`src/rtl/mem_access_arbiter_pkg.sv`:
```
// Shared constants for the memory-access path: opcodes, arbiter
// state encoding and active-low strobe levels.
package mem_access_arbiter_pkg;

    localparam int unsigned XLEN = 16;

    localparam logic [3:0] OP_LW    = 4'h8;
    localparam logic [3:0] OP_LW_SP = 4'h9;
    localparam logic [3:0] OP_SW    = 4'hA;
    localparam logic [3:0] OP_SW_SP = 4'hB;

    typedef enum logic [2:0] {
        ST_IDLE,
        ST_RD_ACCESS,
        ST_RD_DONE,
        ST_WR_SETUP,
        ST_WR_PULSE,
        ST_WR_HOLD
    } arb_state_e;

    typedef enum logic {
        GNT_IF,
        GNT_DM
    } arb_port_e;

    localparam logic STB_ON  = 1'b0;
    localparam logic STB_OFF = 1'b1;

    function automatic logic is_store(input logic [3:0] op);
        return (op == OP_SW) || (op == OP_SW_SP);
    endfunction

endpackage

```
`src/rtl/mem_access_arbiter_if.sv`:
```
// Fetch port, data port and shared SRAM bus of the memory arbiter.
// The slave modport is the arbiter's view; master is the core/SRAM side.
interface mem_access_arbiter_if;
    import mem_access_arbiter_pkg::*;

    logic            if_req;
    logic [XLEN-1:0] if_addr;
    logic [XLEN-1:0] if_rdata;
    logic            if_ack;

    logic            dm_req;
    logic            dm_we;
    logic [XLEN-1:0] dm_addr;
    logic [XLEN-1:0] dm_wdata;
    logic [XLEN-1:0] dm_rdata;
    logic            dm_ack;

    logic            stall_if;

    logic [XLEN-1:0] sram_addr;
    logic [XLEN-1:0] sram_dq_o;
    logic            sram_dq_oe;
    logic [XLEN-1:0] sram_dq_i;
    logic            sram_ce_n;
    logic            sram_oe_n;
    logic            sram_we_n;

    modport slave (
        input  if_req, if_addr, dm_req, dm_we, dm_addr, dm_wdata,
        input  sram_dq_i,
        output if_rdata, if_ack, dm_rdata, dm_ack, stall_if,
        output sram_addr, sram_dq_o, sram_dq_oe,
        output sram_ce_n, sram_oe_n, sram_we_n
    );

    modport master (
        output if_req, if_addr, dm_req, dm_we, dm_addr, dm_wdata,
        output sram_dq_i,
        input  if_rdata, if_ack, dm_rdata, dm_ack, stall_if,
        input  sram_addr, sram_dq_o, sram_dq_oe,
        input  sram_ce_n, sram_oe_n, sram_we_n
    );

endinterface

```
`src/rtl/mem_access_arbiter.sv`:
```
// Single-port SRAM arbiter between instruction fetch and data access.
// Data wins ties; every strobe and ack comes straight from a flop.
module mem_access_arbiter
    import mem_access_arbiter_pkg::*;
(
    input  logic                clock,
    input  logic                reset,
    mem_access_arbiter_if.slave bus
);

    arb_state_e      state_q;
    arb_port_e       port_q;
    logic [XLEN-1:0] addr_q;
    logic [XLEN-1:0] wdata_q;
    logic            ce_n_q;
    logic            oe_n_q;
    logic            we_n_q;
    logic            dq_oe_q;
    logic            if_ack_q;
    logic            dm_ack_q;
    logic [XLEN-1:0] if_rdata_q;
    logic [XLEN-1:0] dm_rdata_q;

    always_ff @(posedge clock) begin
        if (reset) begin
            state_q    <= ST_IDLE;
            port_q     <= GNT_IF;
            addr_q     <= '0;
            wdata_q    <= '0;
            ce_n_q     <= STB_OFF;
            oe_n_q     <= STB_OFF;
            we_n_q     <= STB_OFF;
            dq_oe_q    <= 1'b0;
            if_ack_q   <= 1'b0;
            dm_ack_q   <= 1'b0;
            if_rdata_q <= '0;
            dm_rdata_q <= '0;
        end else begin
            if_ack_q <= 1'b0;
            dm_ack_q <= 1'b0;
            unique case (state_q)
                ST_IDLE: begin
                    if (bus.dm_req) begin
                        port_q  <= GNT_DM;
                        addr_q  <= bus.dm_addr;
                        wdata_q <= bus.dm_wdata;
                        ce_n_q  <= STB_ON;
                        if (bus.dm_we) begin
                            dq_oe_q <= 1'b1;
                            state_q <= ST_WR_SETUP;
                        end else begin
                            oe_n_q  <= STB_ON;
                            state_q <= ST_RD_ACCESS;
                        end
                    end else if (bus.if_req) begin
                        port_q  <= GNT_IF;
                        addr_q  <= bus.if_addr;
                        ce_n_q  <= STB_ON;
                        oe_n_q  <= STB_ON;
                        state_q <= ST_RD_ACCESS;
                    end
                end
                ST_RD_ACCESS: begin
                    // SRAM word is sampled here, at the end of the access cycle
                    ce_n_q <= STB_OFF;
                    oe_n_q <= STB_OFF;
                    if (port_q == GNT_DM) begin
                        dm_rdata_q <= bus.sram_dq_i;
                        dm_ack_q   <= 1'b1;
                    end else begin
                        if_rdata_q <= bus.sram_dq_i;
                        if_ack_q   <= 1'b1;
                    end
                    state_q <= ST_RD_DONE;
                end
                ST_RD_DONE: begin
                    state_q <= ST_IDLE;
                end
                ST_WR_SETUP: begin
                    we_n_q  <= STB_ON;
                    state_q <= ST_WR_PULSE;
                end
                ST_WR_PULSE: begin
                    we_n_q   <= STB_OFF;
                    dm_ack_q <= 1'b1;
                    state_q  <= ST_WR_HOLD;
                end
                ST_WR_HOLD: begin
                    ce_n_q  <= STB_OFF;
                    dq_oe_q <= 1'b0;
                    state_q <= ST_IDLE;
                end
                default: begin
                    state_q <= ST_IDLE;
                end
            endcase
        end
    end

    assign bus.if_rdata   = if_rdata_q;
    assign bus.if_ack     = if_ack_q;
    assign bus.dm_rdata   = dm_rdata_q;
    assign bus.dm_ack     = dm_ack_q;
    assign bus.stall_if   = bus.if_req & ~if_ack_q;
    assign bus.sram_addr  = addr_q;
    assign bus.sram_dq_o  = wdata_q;
    assign bus.sram_dq_oe = dq_oe_q;
    assign bus.sram_ce_n  = ce_n_q;
    assign bus.sram_oe_n  = oe_n_q;
    assign bus.sram_we_n  = we_n_q;

endmodule

```
`src/flat_wrapper.sv`:
```
// flat-port wrapper written by rule: the top's interface ports become plain ports
module mem_access_arbiter_flat import mem_access_arbiter_pkg::*;
  (clock, reset, bus_if_req, bus_if_addr, bus_dm_req, bus_dm_we, bus_dm_addr, bus_dm_wdata, bus_sram_dq_i, bus_if_rdata, bus_if_ack, bus_dm_rdata, bus_dm_ack, bus_stall_if, bus_sram_addr, bus_sram_dq_o, bus_sram_dq_oe, bus_sram_ce_n, bus_sram_oe_n, bus_sram_we_n);
  mem_access_arbiter_if bus_i ();
  input  logic clock;
  input  logic reset;
  input wire logic [$bits(bus_i.if_req)-1:0] bus_if_req;
  input wire logic [$bits(bus_i.if_addr)-1:0] bus_if_addr;
  input wire logic [$bits(bus_i.dm_req)-1:0] bus_dm_req;
  input wire logic [$bits(bus_i.dm_we)-1:0] bus_dm_we;
  input wire logic [$bits(bus_i.dm_addr)-1:0] bus_dm_addr;
  input wire logic [$bits(bus_i.dm_wdata)-1:0] bus_dm_wdata;
  input wire logic [$bits(bus_i.sram_dq_i)-1:0] bus_sram_dq_i;
  output wire logic [$bits(bus_i.if_rdata)-1:0] bus_if_rdata;
  output wire logic [$bits(bus_i.if_ack)-1:0] bus_if_ack;
  output wire logic [$bits(bus_i.dm_rdata)-1:0] bus_dm_rdata;
  output wire logic [$bits(bus_i.dm_ack)-1:0] bus_dm_ack;
  output wire logic [$bits(bus_i.stall_if)-1:0] bus_stall_if;
  output wire logic [$bits(bus_i.sram_addr)-1:0] bus_sram_addr;
  output wire logic [$bits(bus_i.sram_dq_o)-1:0] bus_sram_dq_o;
  output wire logic [$bits(bus_i.sram_dq_oe)-1:0] bus_sram_dq_oe;
  output wire logic [$bits(bus_i.sram_ce_n)-1:0] bus_sram_ce_n;
  output wire logic [$bits(bus_i.sram_oe_n)-1:0] bus_sram_oe_n;
  output wire logic [$bits(bus_i.sram_we_n)-1:0] bus_sram_we_n;
  assign bus_i.if_req = bus_if_req;
  assign bus_i.if_addr = bus_if_addr;
  assign bus_i.dm_req = bus_dm_req;
  assign bus_i.dm_we = bus_dm_we;
  assign bus_i.dm_addr = bus_dm_addr;
  assign bus_i.dm_wdata = bus_dm_wdata;
  assign bus_i.sram_dq_i = bus_sram_dq_i;
  assign bus_if_rdata = bus_i.if_rdata;
  assign bus_if_ack = bus_i.if_ack;
  assign bus_dm_rdata = bus_i.dm_rdata;
  assign bus_dm_ack = bus_i.dm_ack;
  assign bus_stall_if = bus_i.stall_if;
  assign bus_sram_addr = bus_i.sram_addr;
  assign bus_sram_dq_o = bus_i.sram_dq_o;
  assign bus_sram_dq_oe = bus_i.sram_dq_oe;
  assign bus_sram_ce_n = bus_i.sram_ce_n;
  assign bus_sram_oe_n = bus_i.sram_oe_n;
  assign bus_sram_we_n = bus_i.sram_we_n;
  mem_access_arbiter u_core (.clock(clock), .reset(reset), .bus(bus_i));
endmodule
```
`config.mk`:
```
export PLATFORM = ihp-sg13g2
export DESIGN_NAME = mem_access_arbiter_flat
export DESIGN_NICKNAME = d
export VERILOG_FILES = /design/src/rtl/mem_access_arbiter_pkg.sv /design/src/rtl/mem_access_arbiter_if.sv /design/src/rtl/mem_access_arbiter.sv /design/src/flat_wrapper.sv
export SDC_FILE = /design/constraint.sdc
export NUM_CORES = 1
export LEC_CHECK = 0
export BUFFER_PORTS_ARGS = -buffer_cell sg13g2_buf_2
export CORE_MARGIN = 24
export CORE_UTILIZATION = 51
export DETAILED_ROUTE_END_ITERATION = 10
export PLACE_DENSITY = 0.81
export SYNTH_ARGS = -nofsm -noshare
export SYNTH_HDL_FRONTEND = slang
export SYNTH_SLANG_ARGS = --single-unit
```
`constraint.sdc`:
```
create_clock -name clock -period 1.3 [get_ports clock]
set_input_delay 0.26 -clock clock [delete_from_list [all_inputs] [get_ports clock]]
set_output_delay 0.26 -clock clock [all_outputs]
set_load 0.02 [all_outputs]
```
==> impl_metrics.ini, run 1 <==
[status]
status = finished with violations
violations = max-fanout violations

[pwr]
irDropWorstVdd_mv = 8.093
power_frac_seq = 0.587
clock_power_share = 0.271
p_leak_nw = 284.1
combinationalPowerShare = 0.142
p_int_mw = 4.532
p_sw_frac = 0.2051
power.total_mw = 5.702
power.density_mw_per_mm2 = 641.7
power.switching_mw = 1.169

[layout]
antennaDiodeCount = 0
final_util = 0.7065
num-fill-cells = 606
multi_input_area_sq_mm = 0.002567
synthToLayoutAreaGrowth_pct = 32.14
design_area_sq_mm = 0.008885
seq_area_sq_mm = 0.003625
layout-drive-gt1-share = 0.3076
fin_cells = 621
nNetsFinal = 686

[timing]
hold_violations = 0
fin_crit_ns = 1.132
setup_viol = 0
fin_crit_sh = 0.8707
tns_ns = 0
rsz0062_at_grt = no
fin_ws_ns = 0.1681
worstMarginPinSlew_ns = 0.2656
finalClockSkew_ns = 0.004999
timing.slew.headroom = 0.8941
clock.fmax_ghz = 0.8834
hold_ws_ns = 0.1036
drv_slew = 0
drv_fanout = 1

[worst_setup_path]
r2r-start = u_core.state_q[2]
crit_fanout = 8
r2r_slack_ns = 0.17
r2r-end = u_core.bus.sram_dq_o[7]
ff2ff_path_depth = 5
endpoint_kind = flop
critPathKind = flop to flop
worst_setup_path_start_kind = flop
startpoint = u_core.state_q[2]
arrival_ns = 1.34
cp.required_ns = 1.51

[global_route]
grt_pass1_wl_mm = 24.33
grt_usage = 0.08270
grt_max_degree = 17
antenna_found_initial = 0
grt_pass1_vias = 3650
grt_remaining_overflow = 0

[logic_synthesis]
synth.distinct_cells = 28
seq_area_frac_synth = 0.5391
netlist_area_sq_mm = 0.006724
synth-main-ff-cell = dfrbpq_1
synth_top_area_cell = dfrbpq_1
synthTopCellsByArea = dfrbpq_1, a21oi_1, o21ai_1
ys_ff_latch = 74
yosysTopAreaCellShare = 0.5391
synth_common_cells = dfrbpq_1, a21oi_1, o21ai_1
synth_most_common_cell = dfrbpq_1
syn_inst = 365
avgSynthCellArea_sq_um = 18.42
ys_warn_count = 1

[floorplan]
num_io_pins = 140
coreArea_sq_mm = 0.01258
initial_core_util = 0.5347
die_area_sq_mm = 0.02651
n_tap_cell = 0
fp.dieW_microns = 162.8
placementRows = 29
die_h_microns = 162.8

[hold_path]
holdPathEnd = u_core.bus.dm_rdata[8]
holdPathStages = 3
hp-class = input pin to flop
worstHoldStart = bus_sram_dq_i[8]

[route]
ant_nets = 0
post_drt_via_cell_ratio = 5.565
first_iter_violations = 163
metal4_length_microns = 357
dr_total_vias = 3456
wire_per_inst_microns = 25.95
drtPass1Iterations = 4
routed_wl_mm = 16.12
metal3_length_mm = 6.763
wl_metal2_mm = 8.994
drc = 0

[cts]
cts_max_level = 4
clock-root-buffer = buf_4
cts_setup_buffers = 0
numCtsBuffers = 17
cts_tree = built
clock_path_buffers = 2
numClockSinks = 74
clk_latency_ns = 0.34
holdBufCountCts = 0
postCtsResizedCells = 0
clk_pin_slew_ns = 0.04

[placement]
io_buffers = 139
dpl.hpwl_mm = 13.12
globalplace.congestion = 0.5655
place_ws_ns = 0.1765
place_inst = 598
place_area_sq_mm = 0.008461

[job]
drv_cap = 0
## how the worst max path moves through the flow
stage / endpoint / slack [ns]
floorplan: u_core.bus.sram_addr[1] / 0.33
detailed placement: u_core.bus.sram_dq_o[13] / 0.18
CTS: u_core.bus.sram_dq_o[7] / 0.15
global route: u_core.bus.dm_rdata[6] / 0.07
global placement: u_core.bus.sram_dq_o[11] / 0.23
finish: u_core.bus.sram_dq_o[7] / 0.17
## critical path, cell delays in order, from the launching register on
cell and delay (ns):
dfrbpq_1 0.25, or3_2 0.27, buf_1 0.10, buf_1 0.15, o21ai_1 0.14, a21oi_1 0.10
## flip-flops by register name, indices dropped and copies added, names as in the netlist
signal                 count
u_core.bus.sram_ce_n       1
u_core.bus.sram_we_n       1
u_core.bus.sram_addr      16
u_core.bus.if_rdata       16
u_core.bus.sram_oe_n       1
u_core.bus.dm_ack          1
u_core.bus.sram_dq_o      16
u_core.state_q             3
u_core.bus.dm_rdata       16
u_core.bus.sram_dq_oe      1
u_core.port_q              1
u_core.bus.if_ack          1
## power groups by stage
stage          Clock, mW  Combinational [mW]  Sequential, mW
6_report            1.55               0.810            3.35
3_3_place_gp           0               0.791            3.37
4_1_cts             1.57               0.810            3.35
3_5_place_dp           0               0.806            3.38
5_1_grt             1.67               0.892            3.36
2_1_floorplan          0               0.469            3.45
## cell families after synthesis
kind of cell	after synthesis	synth area share
mux	16	0.04317
other cells	1	0.001079
compound gates	123	0.1773
flops	74	0.5391
simple gates	108	0.1614
buf+inv	43	0.07798
## cell type report
| class | instances | share of cell area |
|---|---|---|
| repair buffers | 199 | 0.1922 |
| tie cells | 74 | 0.06045 |
| clock buffers | 17 | 0.04411 |
| flip-flops and latches | 74 | 0.4080 |
| multi-input cells | 247 | 0.2890 |
| clock inverters | 6 | 0.003676 |
| inverters | 4 | 0.002655 |
## routing by layer
layer,up-vias,track usage,part of all wire
Metal1,1806,-,-
Metal2,1573,0.2183,0.56
Metal3,77,0.1232,0.42
Metal4,0,0,0.022
Metal5,-,0,0
## placed cells by master (no fill, tap or decap)
cell / instances
o21ai_1: 52
inv_2: 1
tiehi: 74
nand3_1: 51
nor2b_1: 2
buf_2: 141
a21oi_2: 13
a221oi_1: 1
nor2b_2: 1
nand4_1: 1
or3_2: 1
a21oi_1: 57
buf_8: 16
nor2_2: 2
nor3_2: 14
buf_1: 57
nand2b_1: 2
buf_4: 2
inv_1: 9
nor3_1: 21
nor2_1: 5
or2_1: 3
dfrbpq_1: 74
nor4_1: 2
nand2_1: 3
mux2_1: 16
Note: power is estimated with default switching activity, not from simulation.
==> run 2: changes to the inputs <==
--- a/config.mk
+++ b/config.mk
@@ -9,6 +9,7 @@
 export CORE_MARGIN = 24
 export CORE_UTILIZATION = 51
 export DETAILED_ROUTE_END_ITERATION = 10
+export MAX_ROUTING_LAYER = Metal4
 export PLACE_DENSITY = 0.81
 export SYNTH_ARGS = -nofsm -noshare
 export SYNTH_HDL_FRONTEND = slang
==> impl_metrics.ini, run 2 (same netlist as run 1, synthesis figures left out) <==
[status]
status = finished with violations
violations = max-fanout violations

[route]
routed_wl_mm = 16.12
metal3_length_mm = 6.749
ant_nets = 0
drc = 0
dr_total_vias = 3441
maxUsedRoutingLayer = Metal4
drtPass1Iterations = 4
wl_metal2_mm = 8.978
first_iter_violations = 137
wire_per_inst_microns = 25.95
metal4_length_microns = 386
post_drt_via_cell_ratio = 5.541

[layout]
fin_cells = 621
layout-drive-gt1-share = 0.3076
final_util = 0.7065
design_area_sq_mm = 0.008885
nNetsFinal = 686
antennaDiodeCount = 0
synthToLayoutAreaGrowth_pct = 32.14
mostFrequentLayoutCells = buf_2, dfrbpq_1, tiehi
final_common_cell = buf_2

[worst_setup_path]
cp.required_ns = 1.51
arrival_ns = 1.34
worst_setup_path_start_kind = flop
r2r-end = u_core.bus.sram_dq_o[7]
endpoint_kind = flop
r2r-start = u_core.state_q[2]
startpoint = u_core.state_q[2]
critPathKind = flop to flop
ff2ff_path_depth = 5
r2r_slack_ns = 0.16
crit_fanout = 8

[hold_path]
holdPathStages = 3
hp-class = input pin to flop
holdPathEnd = u_core.bus.dm_rdata[8]
worstHoldStart = bus_sram_dq_i[8]

[timing]
drv_slew = 0
rsz0062_at_grt = no
tns_ns = 0
worstMarginPinSlew_ns = 0.2641
hold_violations = 0
finalClockSkew_ns = 0.004364
clock.fmax_ghz = 0.8797
drv_fanout = 1
hold_ws_ns = 0.1046
fin_crit_ns = 1.137
setup_viol = 0
fin_ws_ns = 0.1633
timing.slew.headroom = 0.8947
fin_crit_sh = 0.8744

[global_route]
grt_pass1_vias = 3659
grt_max_degree = 17
antenna_found_initial = 0
grt_pass1_wl_mm = 24.45
grt_usage = 0.1148
grt_remaining_overflow = 0

[cts]
clk_latency_ns = 0.33
numClockSinks = 74
cts_setup_buffers = 0
holdBufCountCts = 0
cts_max_level = 4
clock_path_buffers = 2
clk_pin_slew_ns = 0.03
postCtsResizedCells = 0
cts_tree = built
clock-root-buffer = buf_4
numCtsBuffers = 17

[floorplan]
n_tap_cell = 0
coreArea_sq_mm = 0.01258
num_io_pins = 140
die_area_sq_mm = 0.02651
placementRows = 29
fp.dieW_microns = 162.8
initial_core_util = 0.5347
die_h_microns = 162.8

[placement]
place_ws_ns = 0.1765
place_area_sq_mm = 0.008461
io_buffers = 139
dpl.hpwl_mm = 13.12
globalplace.congestion = 0.7058
place_inst = 598

[job]
drv_cap = 0

[pwr]
power.density_mw_per_mm2 = 641.6
irDropWorstVdd_mv = 8.079
power.total_mw = 5.700
p_leak_nw = 284.1
[run 2: cell counts in the layout (fill, tap and decap cells not counted)]
Identical to the previous run, type by type.
[run 2: cell type report]
type                    count  area (sq um)
fillers                   606          3690
flip-flops and latches     74          3625
multi-input cells         247          2567
repair buffers            199          1707
tie cells                  74         537.1
clock buffers              17         391.9
clock inverters             6         32.66
inverters                   4         23.59
[run 2: critical path, cell delays in order (launching register included)]
cell,delay [ns]
dfrbpq_1,0.25
or3_2,0.27
buf_1,0.10
buf_1,0.15
o21ai_1,0.14
a21oi_1,0.10
[run 2: metal layers]
metal   global-route usage  vias to the layer above
Metal3              0.1232                       77
Metal1                   -                     1802
Metal2              0.2186                     1562
Metal4                   0                        0
Metal5                   -                        -
[run 2: worst max-delay path by stage]
stage / to / slack [ns]
finish: u_core.bus.sram_dq_o[7] / 0.16
global route: u_core.bus.dm_rdata[6] / 0.07
CTS: u_core.bus.sram_dq_o[7] / 0.15
detailed placement: u_core.bus.sram_dq_o[13] / 0.18
global placement: u_core.bus.sram_dq_o[11] / 0.23
floorplan: u_core.bus.sram_addr[1] / 0.33
[run 2: power by group]
part           internal, mW  switching, mW
combinational         0.312          0.499
sequential             3.28         0.0662
clock                 0.940          0.603
